==> src/rtl/store_half_narrow_pkg.sv <==
// Shared types and constants for the 32->16 store narrowing unit.
// Store size codes, FSM state encoding and an alignment helper.
package store_half_narrow_pkg;

    localparam int DATA_W_DEF = 32;
    localparam int HALF_W_DEF = 16;
    localparam int ADDR_W_DEF = 32;

    localparam logic SZ_HALF = 1'b0;
    localparam logic SZ_WORD = 1'b1;

    typedef enum logic [1:0] {
        ST_IDLE = 2'd0,
        ST_LO   = 2'd1,
        ST_HI   = 2'd2
    } state_e;

    // Halfword stores need bit 0 clear, word stores need bits 1:0 clear.
    function automatic logic is_aligned(
        input logic [1:0] lsb,
        input logic       size
    );
        if (size == SZ_WORD) begin
            is_aligned = (lsb == 2'b00);
        end else begin
            is_aligned = (lsb[0] == 1'b0);
        end
    endfunction

endpackage

==> src/rtl/store_half_narrow_if.sv <==
// Store-side handshake and halfword memory write port bundle.
// master: MEM stage + memory side; slave: the narrowing unit.
interface store_half_narrow_if
    import store_half_narrow_pkg::*;
#(
    parameter int DATA_W = DATA_W_DEF,
    parameter int HALF_W = HALF_W_DEF,
    parameter int ADDR_W = ADDR_W_DEF
);
    logic              in_valid;
    logic              in_ready;
    logic [DATA_W-1:0] in_data;
    logic [ADDR_W-1:0] in_addr;
    logic              in_size;
    logic              mem_we;
    logic [ADDR_W-1:0] mem_addr;
    logic [HALF_W-1:0] mem_wdata;
    logic              mem_ack;
    logic              busy;
    logic              ovf;
    logic              align_err;

    modport master (
        output in_valid, in_data, in_addr, in_size, mem_ack,
        input  in_ready, mem_we, mem_addr, mem_wdata,
        input  busy, ovf, align_err
    );

    modport slave (
        input  in_valid, in_data, in_addr, in_size, mem_ack,
        output in_ready, mem_we, mem_addr, mem_wdata,
        output busy, ovf, align_err
    );

endinterface

==> src/rtl/store_half_narrow.sv <==
// Narrows 32-bit MEM-stage stores onto a 16-bit memory write port.
// Ports: clk, reset (sync, active-high), bus (store_half_narrow_if.slave).
module store_half_narrow
    import store_half_narrow_pkg::*;
#(
    parameter int DATA_W = DATA_W_DEF,
    parameter int HALF_W = HALF_W_DEF,
    parameter int ADDR_W = ADDR_W_DEF
) (
    input logic               clk,
    input logic               reset,
    store_half_narrow_if.slave bus
);

    state_e            state_q, state_d;
    logic [DATA_W-1:0] data_q, data_d;
    logic [ADDR_W-1:0] addr_q, addr_d;
    logic              size_q, size_d;

    logic              mem_we_q, mem_we_d;
    logic [ADDR_W-1:0] mem_addr_q, mem_addr_d;
    logic [HALF_W-1:0] mem_wdata_q, mem_wdata_d;
    logic              ovf_q, ovf_d;
    logic              align_err_q, align_err_d;
    logic              busy_q, busy_d;

    logic accept;
    logic aligned;
    logic no_fit;

    assign bus.in_ready = (state_q == ST_IDLE) && !reset;
    assign accept = bus.in_valid && bus.in_ready;
    assign aligned = is_aligned(bus.in_addr[1:0], bus.in_size);

    // Upper half must replicate bit 15 for the value to survive truncation.
    assign no_fit = data_d[DATA_W-1:HALF_W] != {HALF_W{data_d[HALF_W-1]}};

    // State and capture registers
    always_ff @(posedge clk) begin
        if (reset) begin
            state_q     <= ST_IDLE;
            data_q      <= '0;
            addr_q      <= '0;
            size_q      <= SZ_HALF;
            mem_we_q    <= 1'b0;
            mem_addr_q  <= '0;
            mem_wdata_q <= '0;
            ovf_q       <= 1'b0;
            align_err_q <= 1'b0;
            busy_q      <= 1'b0;
        end else begin
            state_q     <= state_d;
            data_q      <= data_d;
            addr_q      <= addr_d;
            size_q      <= size_d;
            mem_we_q    <= mem_we_d;
            mem_addr_q  <= mem_addr_d;
            mem_wdata_q <= mem_wdata_d;
            ovf_q       <= ovf_d;
            align_err_q <= align_err_d;
            busy_q      <= busy_d;
        end
    end

    // Next state and capture
    always_comb begin
        state_d = state_q;
        data_d  = data_q;
        addr_d  = addr_q;
        size_d  = size_q;
        unique case (state_q)
            ST_IDLE: begin
                if (accept) begin
                    data_d = bus.in_data;
                    addr_d = bus.in_addr;
                    size_d = bus.in_size;
                    // Misaligned stores are swallowed here.
                    if (aligned) begin
                        state_d = ST_LO;
                    end
                end
            end
            ST_LO: begin
                if (bus.mem_ack) begin
                    if (size_q == SZ_WORD) begin
                        state_d = ST_HI;
                    end else begin
                        state_d = ST_IDLE;
                    end
                end
            end
            ST_HI: begin
                if (bus.mem_ack) begin
                    state_d = ST_IDLE;
                end
            end
            default: state_d = ST_IDLE;
        endcase
    end

    // Registered outputs follow the state being entered, so the
    // first beat appears the cycle after accept.
    always_comb begin
        mem_we_d    = 1'b0;
        mem_addr_d  = mem_addr_q;
        mem_wdata_d = mem_wdata_q;
        ovf_d       = 1'b0;
        busy_d      = (state_d != ST_IDLE);
        align_err_d = accept && !aligned;
        unique case (state_d)
            ST_IDLE: begin
                mem_we_d = 1'b0;
            end
            ST_LO: begin
                mem_we_d    = 1'b1;
                mem_addr_d  = addr_d;
                mem_wdata_d = data_d[HALF_W-1:0];
                ovf_d       = (size_d == SZ_HALF) && no_fit;
            end
            ST_HI: begin
                mem_we_d    = 1'b1;
                mem_addr_d  = addr_d + ADDR_W'(2);
                mem_wdata_d = data_d[DATA_W-1:HALF_W];
            end
            default: mem_we_d = 1'b0;
        endcase
    end

    assign bus.mem_we    = mem_we_q;
    assign bus.mem_addr  = mem_addr_q;
    assign bus.mem_wdata = mem_wdata_q;
    assign bus.ovf       = ovf_q;
    assign bus.align_err = align_err_q;
    assign bus.busy      = busy_q;

endmodule
==> src/flat_wrapper.sv <==
// flat-port wrapper written by rule: the top's interface ports become plain ports
module store_half_narrow_flat import store_half_narrow_pkg::*;
#(
    parameter int DATA_W = DATA_W_DEF,
    parameter int HALF_W = HALF_W_DEF,
    parameter int ADDR_W = ADDR_W_DEF
)
  (clk, reset, bus_in_valid, bus_in_data, bus_in_addr, bus_in_size, bus_mem_ack, bus_in_ready, bus_mem_we, bus_mem_addr, bus_mem_wdata, bus_busy, bus_ovf, bus_align_err);
  store_half_narrow_if #(.DATA_W(DATA_W), .HALF_W(HALF_W), .ADDR_W(ADDR_W)) bus_i ();
  input logic clk;
  input logic reset;
  input wire logic [$bits(bus_i.in_valid)-1:0] bus_in_valid;
  input wire logic [$bits(bus_i.in_data)-1:0] bus_in_data;
  input wire logic [$bits(bus_i.in_addr)-1:0] bus_in_addr;
  input wire logic [$bits(bus_i.in_size)-1:0] bus_in_size;
  input wire logic [$bits(bus_i.mem_ack)-1:0] bus_mem_ack;
  output wire logic [$bits(bus_i.in_ready)-1:0] bus_in_ready;
  output wire logic [$bits(bus_i.mem_we)-1:0] bus_mem_we;
  output wire logic [$bits(bus_i.mem_addr)-1:0] bus_mem_addr;
  output wire logic [$bits(bus_i.mem_wdata)-1:0] bus_mem_wdata;
  output wire logic [$bits(bus_i.busy)-1:0] bus_busy;
  output wire logic [$bits(bus_i.ovf)-1:0] bus_ovf;
  output wire logic [$bits(bus_i.align_err)-1:0] bus_align_err;
  assign bus_i.in_valid = bus_in_valid;
  assign bus_i.in_data = bus_in_data;
  assign bus_i.in_addr = bus_in_addr;
  assign bus_i.in_size = bus_in_size;
  assign bus_i.mem_ack = bus_mem_ack;
  assign bus_in_ready = bus_i.in_ready;
  assign bus_mem_we = bus_i.mem_we;
  assign bus_mem_addr = bus_i.mem_addr;
  assign bus_mem_wdata = bus_i.mem_wdata;
  assign bus_busy = bus_i.busy;
  assign bus_ovf = bus_i.ovf;
  assign bus_align_err = bus_i.align_err;
  store_half_narrow #(.DATA_W(DATA_W), .HALF_W(HALF_W), .ADDR_W(ADDR_W)) u_core (.clk(clk), .reset(reset), .bus(bus_i));
endmodule
==> config.mk <==
export PLATFORM = asap7
export DESIGN_NAME = store_half_narrow_flat
export DESIGN_NICKNAME = d
export VERILOG_FILES = /design/src/rtl/store_half_narrow_pkg.sv /design/src/rtl/store_half_narrow_if.sv /design/src/rtl/store_half_narrow.sv /design/src/flat_wrapper.sv
export SDC_FILE = /design/constraint.sdc
export NUM_CORES = 1
export LEC_CHECK = 0
export BUFFER_PORTS_ARGS = -buffer_cell BUFx2_ASAP7_75t_R
export CORE_MARGIN = 1
export CORE_UTILIZATION = 34
export CORNER = TC
export DETAILED_ROUTE_END_ITERATION = 10
export SLEW_MARGIN = 20
export SYNTH_ARGS = -nofsm -noshare
export SYNTH_HDL_FRONTEND = slang
export SYNTH_SLANG_ARGS = --single-unit
==> constraint.sdc <==
# times in ps, capacitances in fF
create_clock -name clk -period 589 [get_ports clk]
set_clock_uncertainty 10 [all_clocks]
set_input_delay 29.45 -clock clk [delete_from_list [all_inputs] [get_ports clk]]
set_output_delay 29.45 -clock clk [all_outputs]
set_load 2 [all_outputs]
==> metrics.cfg, run 1 <==
[critical_path]
r2r-end=u_core.bus.mem_addr[20]
reg2reg_depth=7
crit_type=flop to flop
start_kind=flop
cp-end-kind=flop
r2r-start=u_core.state_q[0]
crit_start=u_core.state_q[0]
required_ps=649
critPathArrivalTime_ps=553
regToRegSetupSlack_ps=96
crit_fanout=21

[cells_and_area]
antenna_cells=0
fin_util=0.4265
fillers=1400
num-nets-final=1023
drive_gt1_frac=0.4002
fin_cells=1089
area_growth_pct=23.37

[place]
hpwlAfterDp_um=1680
io_buffers=121
numPlacedInstances=966
gp_congestion=0.5580
place_worst_setup_slack_ps=104.3

[clocking]
numCtsBuffers=17
ctsHoldBuffers=91
clockBufferDepth=2
cts_tree=built
cts_root_buffer=BUFx4
clkSinkCount=118
cts_htree_levels=4
cts.clk_slew.worst_paths_ps=15
clk_latency_ps=83
postCtsSetupBuffers=0
cts_resized=0

[sta]
maxSlewViolCount=0
fin_ws_ps=95.86
grt_setup_unrepaired=false
setup_viol=0
finalHoldViolations=0
tightest_slew_ps=184.5
fmax_mhz=2028
fin_crit_ps=493.1
slew_headroom=0.4234
fin_setup_tns_ps=0
fin_crit_sh=0.8372

[min_path]
hp-start=bus_in_addr[21]
holdPathStages=5
holdPathEnd=u_core.addr_q[21]
hold_path.class=input pin to flop

[run]
maxCapViolations=0

[pwr]
power_uw=689.6
p_per_area_nw_per_um2=5902
pwr-share-clk=0.470
swShare=0.2561
p_sw_uw=176.6
peakVddDrop_mv=2.177
leakage_nw=106.0
p_int_uw=512.9
seqPwrFrac=0.379
pwr-share-comb=0.151

[floorplan]
die_area_um2=349.2
coreArea_um2=273.9
rows=61
dieWidth_um=18.69
start_util=0.3457
die_h_um=18.69
pin_count=122

[global_routing]
grt_pass1_vias=6901
grt_use_total=0.08252
overflow=0
grt_pass1_wl_um=3608
grt_max_degree=72

[yosys]
ys_warn_count=1
synthAdderAreaFrac=0
synth-simple-area-share=0.3198
synth-xor-area-share=0.01355
synth_comb_area_leader=simple AND/OR/NAND/NOR gates
synth.top_cell.area_share=0.3634
ys_seq_area_frac=0.3634
synth_compound_area_frac=0.2143
synth_nets=836
syn_inst=767
ys_types=43
synth_seq_cells=118
synthTopCellsByArea=DFFHQNx1, NOR2x1, AO21x1, AND2x2, NAND2x1
netlist_area_um2=94.70
synth.avg_cell_area_um2=0.1235
synth_largest_area_cell=DFFHQNx1

[routing]
via_per_inst=6.889
drc=0
ant_nets=0
vias=7502
drtIter0Drc=131
wl_per_cell_um=2.174
drt_pass1_iterations=4
wirelength_um=2367

[status]
status=finished clean

-- worst max path at each step --
| stage | endpoint | slack [ps] | depth (start not counted) |
|---|---|---|---|
| floorplan | u_core.bus.mem_addr[24] | 222 | 9 |
| detailed placement | u_core.bus.mem_addr[20] | 104 | 7 |
| CTS | u_core.bus.mem_addr[20] | 103 | 7 |
| finish | u_core.bus.mem_addr[20] | 96 | 7 |
| global placement | u_core.bus.mem_addr[26] | 111 | 7 |
| global route | u_core.bus.mem_addr[16] | 83 | 7 |
-- layout make-up --
| cell class | instances | area [µm²] | share of cell area |
|---|---|---|---|
| clock buffers | 24 | 5.642 | 0.04830 |
| well taps | 122 | 3.558 | 0.03045 |
| flip-flops and latches | 118 | 34.41 | 0.2945 |
| multi-input cells | 505 | 51.86 | 0.4439 |
| clock inverters | 8 | 0.9769 | 0.008361 |
| repair buffers | 222 | 16.40 | 0.1404 |
| inverters | 90 | 3.980 | 0.03407 |
-- registers in the layout (all words and copies together) (netlist names) --
name and flops:
u_core.addr_q 32, u_core.bus.mem_addr 32, u_core.data_q 32, u_core.bus.mem_wdata 16, u_core.state_q 2, u_core.bus.align_err 1
u_core.bus.busy 1, u_core.bus.ovf 1, u_core.size_q 1
-- worst max-delay path, stage by stage, from the launching register on --
cell,delay (ps)
DFFHQNx1,69
AND2x2,60
AND3x1,81
OAI21x1,57
AND3x2,52
AND5x2,67
AND5x1,49
OR3x1,18
-- placed cells by master, fill, tap and decap left out, types with 10 or more instances in the layout --
| master | synthesis | routed |
|---|---|---|
| OA21x2 | 20 | 20 |
| AO21x1 | 66 | 66 |
| OAI22x1 | 13 | 13 |
| BUFx2 | 37 | 211 |
| OR4x1 | 13 | 13 |
| AND3x1 | 21 | 21 |
| NAND2x1 | 54 | 54 |
| AND2x2 | 59 | 59 |
| NOR2x1 | 87 | 87 |
| AND5x1 | 19 | 19 |
| DFFHQNx1 | 118 | 118 |
| AND4x1 | 17 | 17 |
| INVx1 | 88 | 88 |
| OA211x2 | 10 | 10 |
| BUFx10 | 0 | 18 |
| AOI21x1 | 14 | 14 |
| BUFx3 | 11 | 10 |
| OAI21x1 | 12 | 12 |
| OR3x1 | 32 | 32 |
-- kinds of logic (layout without fill, tap and decap cells) --
group                     after synthesis  count (layout)
xor gates and xnor gates                8               8
buffers and inverters                 144             344
DFF                                   118             118
AOI/OAI and AO/OA                     173             173
and+or+nand+nor                       324             324
-- power groups by stage --
| stage | logic [mW] | clock network, mW | registers (mW) |
|---|---|---|---|
| floorplan | 0.0743 | 0 | 0.268 |
| global placement | 0.0941 | 0 | 0.269 |
| CTS | 0.105 | 0.327 | 0.261 |
| global route | 0.110 | 0.334 | 0.262 |
| detailed placement | 0.0942 | 0 | 0.269 |
| finish | 0.104 | 0.324 | 0.261 |
-- per-stage QoR --
step,instance area (µm²),hold slack (ps)
finish,116.8,0.9923
global route,116.8,0.5307
CTS,116.8,0.4123
detailed placement,103.6,42.18
global placement,103.6,42.04
floorplan,94.70,38.85
-- synth_stat cells --
| master | count |
|---|---|
| AND4x1 | 17 |
| AOI221x1 | 1 |
| OA21x2 | 20 |
| AOI21x1 | 14 |
| NOR2x1 | 87 |
| AND2x2 | 59 |
| AOI211x1 | 3 |
| OR5x1 | 5 |
| OA31x2 | 3 |
| BUFx3 | 11 |
| AO22x1 | 3 |
| AO33x2 | 7 |
| AND3x2 | 2 |
| BUFx2 | 37 |
| OR4x1 | 13 |
| AND3x1 | 21 |
| OA211x2 | 10 |
| INVx3 | 1 |
| AO32x1 | 5 |
| OR3x1 | 32 |
| NAND2x2 | 1 |
| INVx2 | 1 |
| XOR2x2 | 3 |
| AO21x1 | 66 |
| OAI22x1 | 13 |
| BUFx6f | 3 |
| AND5x1 | 19 |
| AND5x2 | 1 |
| AO22x2 | 1 |
| NOR3x1 | 1 |
| AO221x2 | 4 |
| OAI21x1 | 12 |
| XNOR2x2 | 5 |
| AO221x1 | 1 |
| BUFx4f | 3 |
| AOI22x1 | 3 |
| NAND3x1 | 4 |
| OR4x2 | 5 |
| NAND2x1 | 54 |
| OR2x2 | 3 |
| DFFHQNx1 | 118 |
| INVx1 | 88 |
| AO31x2 | 7 |
-- per-layer routing --
metal / up-vias / track usage / wire length (µm)
M7: - / 0 / 0
M1: 3006 / - / -
M5: 0 / 0.02593 / 94
M3: 390 / 0.1583 / 1094
M4: 89 / 0.02424 / 177
M2: 4017 / 0.1956 / 1000
M6: 0 / 0 / 0
(Power assumes the default switching activity.)
==> run 2, diff against run 1 <==
==> constraint.sdc (replaced) <==
# times in ps, capacitances in fF
create_clock -name clk -period 510 [get_ports clk]
set_clock_uncertainty 10 [all_clocks]
set_input_delay 25.5 -clock clk [delete_from_list [all_inputs] [get_ports clk]]
set_output_delay 25.5 -clock clk [all_outputs]
set_load 2 [all_outputs]
==> metrics.cfg, run 2 (synthesis results as in run 1) <==
[critical_path]
reg2reg_depth=8  ; +1
critPathArrivalTime_ps=523  ; -31 ps
cpLargestDelayFamily=simple AND/OR/NAND/NOR gates
cp-end-kind=flop
crit_type=flop to flop
regToRegSetupSlack_ps=46  ; -50 ps
crit_chain=NAND2x2 -> OR3x1 -> BUFx3 -> AO21x1 -> AND3x1 -> AND2x2 -> AND5x1 -> AO221x2
start_kind=flop
r2r-end=u_core.bus.mem_addr[17]
critPathBufInv=1  ; +1
r2r-start=u_core.state_q[0]
critPathMaxStageDelay_ps=69  ; -12 ps
crit_fanout=42  ; +100%
crit_slowest_cell=DFFHQNx1
required_ps=569  ; -80 ps

[floorplan]
start_util=0.3457  ; unchanged
coreArea_um2=273.9  ; unchanged
rows=61  ; unchanged
dieWidth_um=18.69  ; unchanged
die_area_um2=349.2  ; unchanged
die_h_um=18.69  ; unchanged
pin_count=122  ; unchanged

[global_routing]
grt_use_total=0.08336  ; +0.0008461
overflow=0  ; unchanged
grt_pass1_vias=7158  ; +3.7%
grt_max_degree=58  ; -19%
grt_pass1_wl_um=3642  ; +0.94%

[clocking]
cts_tree=built
cts_htree_levels=4  ; unchanged
clk_latency_ps=83  ; about the same
numCtsBuffers=17  ; unchanged
cts.clk_slew.worst_paths_ps=14  ; about the same
cts_root_buffer=BUFx4
postCtsSetupBuffers=0  ; unchanged
clockBufferDepth=2  ; unchanged
clkSinkCount=118  ; unchanged

[routing]
vias=7652  ; +2.0%
drt_pass1_iterations=4  ; unchanged
ant_nets=0  ; unchanged
wirelength_um=2402  ; +1.5%
wl_per_cell_um=2.147  ; -1.2%
via_per_inst=6.838  ; -0.74%
drc=0  ; unchanged
drtIter0Drc=148  ; +13%

[status]
status=finished clean

[pwr]
leakage_nw=108.2  ; +2.1%
p_per_area_nw_per_um2=6516  ; +10%
peakVddDrop_mv=2.136  ; -1.9%

[place]
io_buffers=121  ; unchanged
hpwlAfterDp_um=1700  ; +1.2%
gp_congestion=0.5664  ; +1.5%
numPlacedInstances=972  ; +0.62%

[cells_and_area]
antenna_cells=0  ; unchanged
final_cell_mix=BUFx2, DFFHQNx1, INVx1
fin_util=0.4327  ; +0.006174
num-nets-final=1053  ; +2.9%
fin_cells=1119  ; +2.8%
area_growth_pct=25.16
drive_gt1_frac=0.4183  ; +0.01805
final_common_cell=BUFx2

[sta]
fin_crit_sh=0.9093  ; +0.07206
maxSlewViolCount=0  ; unchanged
fin_setup_tns_ps=0  ; unchanged
grt_setup_unrepaired=false
fmax_mhz=2156  ; +6.3%
fin_crit_ps=463.7  ; -29.39 ps
whs_ps=2.913  ; +1.921 ps
setup_viol=0  ; unchanged
slew_headroom=0.4341  ; +0.01068
finalHoldViolations=0  ; unchanged
tightest_slew_ps=181.1  ; -3.418 ps

[min_path]
hp-start=bus_in_addr[19]
holdPathEnd=u_core.addr_q[19]
holdPathStages=5  ; unchanged
hold_path.class=input pin to flop

[run]
maxCapViolations=0  ; unchanged

-- run 2: cell types whose count changed in the layout (fill, tap and decap cells not counted) --
cell / delta
INVx6: -2
CKINVDCx5p33: -1
BUFx6f: +1
BUFx2: +26
INVx3: +1
INVx5: +1
BUFx3: +4
BUFx24: -1
BUFx4f: +1
-- run 2: per-stage QoR --
step / power (mW) / instance area, µm² / setup slack [ps]
2_1_floorplan: 0.3949 / 94.70 / 143.1
3_5_place_dp: 0.4201 / 104.3 / 67.02
4_1_cts: 0.7741 / 118.2 / 68.54
5_1_grt: 0.7907 / 118.5 / 38.57
6_report: 0.7722 / 118.5 / 46.26
3_3_place_gp: 0.4201 / 104.3 / 72.54
-- run 2: cell type report --
| class | count | area, µm² |
|---|---|---|
| clock buffer | 25 | 5.263 |
| clock inverter | 7 | 0.5978 |
| fill | 1384 | 155.4 |
| inverter | 90 | 3.980 |
| multi-input combinational | 505 | 51.86 |
| sequential | 118 | 34.41 |
| tap | 122 | 3.558 |
| timing repair buffer | 252 | 18.85 |
-- run 2: power by group --
part	internal, mW	total [mW]	leakage (nW)	switching (mW)
Sequential	0.294	0.302	26.3	0.00752
Clock	0.221	0.345	8.59	0.124
Combinational	0.0576	0.125	73.4	0.0672
-- run 2: worst max-delay path by stage --
stage                     slack [ps]  cells after the start               from                       to
final                             46                      8  u_core.state_q[0]  u_core.bus.mem_addr[17]
after global routing              39                      8  u_core.state_q[0]  u_core.bus.mem_addr[17]
after CTS                         69                      8  u_core.state_q[0]  u_core.bus.mem_addr[17]
after detailed placement          67                      8  u_core.state_q[0]  u_core.bus.mem_addr[17]
after global placement            73                      8  u_core.state_q[0]  u_core.bus.mem_addr[17]
after floorplan                  143                      9  u_core.state_q[0]  u_core.bus.mem_addr[24]
-- run 2: what timing repair did --
item	4_1_cts	5_1_grt
endpoints found under the hold margin	88	5
resized for setup	0	0
hold buffers	110	5
setup endpoints to repair	0	0
-- run 2: per-layer routing --
| metal | global-route usage | vias up | routed length (µm) |
|---|---|---|---|
| M2 | 0.2019 | 4088 | 1026 |
| M1 | - | 3066 | - |
| M3 | 0.1569 | 403 | 1090 |
| M5 | 0.02522 | 0 | 89 |
| M6 | 0 | 0 | 0 |
| M7 | 0 | - | 0 |
| M4 | 0.02503 | 95 | 196 |
-- run 2: worst reg2reg max path, stage delays in order, from the launching register on --
cell and delay [ps]:
DFFHQNx1 69, NAND2x2 40, OR3x1 35, BUFx3 63
AO21x1 76, AND3x1 59, AND2x2 35, AND5x1 41
AO221x2 22
==> run 3, diff against run 2 <==
--- a/config.mk
+++ b/config.mk
@@ -6,10 +6,12 @@
 export NUM_CORES = 1
 export LEC_CHECK = 0
 export BUFFER_PORTS_ARGS = -buffer_cell BUFx2_ASAP7_75t_R
-export CORE_MARGIN = 1
+export CORE_ASPECT_RATIO = 0.75
+export CORE_MARGIN = 3
 export CORE_UTILIZATION = 34
 export CORNER = TC
 export DETAILED_ROUTE_END_ITERATION = 10
+export SKIP_CTS_REPAIR_TIMING = 1
 export SLEW_MARGIN = 20
 export SYNTH_ARGS = -nofsm -noshare
 export SYNTH_HDL_FRONTEND = slang
==> metrics.cfg, run 3 (synthesis results as in run 1) <==
[pwr]
leakage_nw=109.2  ; +0.90%
peakVddDrop_mv=2.814  ; +32%
p_per_area_nw_per_um2=6683  ; +2.6%
power_uw=792.1  ; +2.6%

[place]
gp_congestion=0.5468  ; -3.5%
io_buffers=121  ; unchanged
place_worst_setup_slack_ps=63.06  ; -3.952 ps
hpwlAfterDp_um=2058  ; +21%

[global_routing]
overflow=0  ; unchanged
grt_max_degree=51  ; -12%
grt_use_total=0.06082  ; -0.02255
grt_pass1_vias=6446  ; -9.9%
grt_pass1_wl_um=3859  ; +6.0%

[cells_and_area]
final_common_cell=BUFx2
fillers=1406  ; +1.6%
area_growth_pct=25.16  ; unchanged
antenna_cells=0  ; unchanged
fin_util=0.4391  ; +0.006451
final_cell_mix=BUFx2, DFFHQNx1, INVx1
drive_gt1_frac=0.4200  ; +0.001745
num-nets-final=1056  ; +0.28%

[sta]
grt_setup_unrepaired=false
fin_crit_ps=451.7  ; -12.06 ps
fin_crit_sh=0.8857  ; -0.02365
maxSlewViolCount=0  ; unchanged
fin_setup_tns_ps=0  ; unchanged
fin_ws_ps=58.32  ; +12.06 ps
slew_headroom=0.4389  ; +0.004846
fmax_mhz=2214  ; +2.7%
finalHoldViolations=0  ; unchanged
whs_ps=0.8461  ; -2.067 ps
setup_viol=0  ; unchanged
tightest_slew_ps=179.6  ; -1.551 ps

[critical_path]
critPathMaxStageDelay_ps=70  ; about the same
crit_chain=NAND2x2 -> OR3x1 -> BUFx3 -> OA21x2 -> BUFx3 -> AO21x1 -> BUFx3 -> INVx1 -> OAI21x1 -> OAI22x1
critPathMostFrequentCell=BUFx3
critPathArrivalTime_ps=503  ; -19 ps
crit_type=flop to flop
crit_fanout=17  ; -60%
required_ps=562  ; -7 ps
crit_slowest_cell=DFFHQNx1
cp-end-kind=flop
start_kind=flop

[clocking]
clockBufferDepth=2  ; unchanged
clkSinkCount=118  ; unchanged
cts.clk_slew.worst_paths_ps=15  ; about the same
clk_latency_ps=85  ; +2 ps
cts_tree=built
cts_root_buffer=BUFx4
cts_htree_levels=4  ; unchanged
numCtsBuffers=17  ; unchanged

[floorplan]
start_util=0.3509  ; +0.005154
pin_count=122  ; unchanged
dieWidth_um=25.27  ; +35%
rows=52  ; -15%
die_h_um=20.45  ; +9.4%
die_area_um2=516.8  ; +48%
coreArea_um2=269.9  ; -1.5%

[routing]
wl_m2_um=1209  ; +18%
topRoutingLayerUsed=M5
dr_wl_m3_um=1070  ; -1.8%
ant_nets=0  ; unchanged
wl_per_cell_um=2.469  ; +15%
dr_wl_m4_um=273  ; +39%
drc=0  ; unchanged
drt_pass1_iterations=4  ; unchanged
drtIter0Drc=189  ; +28%
vias=7769  ; +1.5%
via_per_inst=7.037  ; +2.9%
wirelength_um=2726  ; +13%

[run]
maxCapViolations=0  ; unchanged

[status]
status=finished clean

[min_path]
hold_path.class=input pin to flop

[run 3: per-layer routing]
layer / global-route usage / vias to the layer above
M3: 0.09322 / 436
M7: 0 / -
M4: 0.02420 / 90
M5: 0.03361 / 0
M6: 0 / 0
M2: 0.1502 / 4171
M1: - / 3072
[run 3: worst paths after layout]
check | from | to | slack (ps) | depth (start not counted)
hold reg to reg | u_core.bus.mem_addr[16] | u_core.bus.mem_addr[16] | 42 | 1
hold / removal | bus_in_addr[10] | u_core.addr_q[10] | 0.8 | 5
setup / recovery | u_core.state_q[0] | u_core.bus.mem_addr[5] | 58 | 10
setup reg to reg | u_core.state_q[0] | u_core.bus.mem_addr[5] | 58 | 10
[run 3: cell type report]
cell class	instances	area, µm²	area share
inverters	90	3.980	0.03358
repair buffers	255	19.01	0.1604
well taps	104	3.033	0.02559
clock inverters	8	0.8165	0.006889
multi-input cells	505	51.86	0.4376
clock buffers	24	5.409	0.04564
flip-flops and latches	118	34.41	0.2903
[run 3: power breakdown]
| part | internal (mW) | switching, mW | total [mW] |
|---|---|---|---|
| clock | 0.233 | 0.131 | 0.364 |
| sequential | 0.294 | 0.00734 | 0.302 |
| combinational | 0.0581 | 0.0682 | 0.126 |
[run 3: stage by stage]
step	instances	area [µm²]
after floorplan	767	94.70
after detailed placement	958	104.0
after CTS	990	110.2
after global routing	1104	118.5
final	1104	118.5
after global placement	958	104.0
[run 3: worst max-delay path: cells and delay by family, from the launching register on]
family / cells / cell delay, ps
buf+inv: 4 / 162
compound gates: 4 / 103
simple gates: 2 / 77
flops: 1 / 70
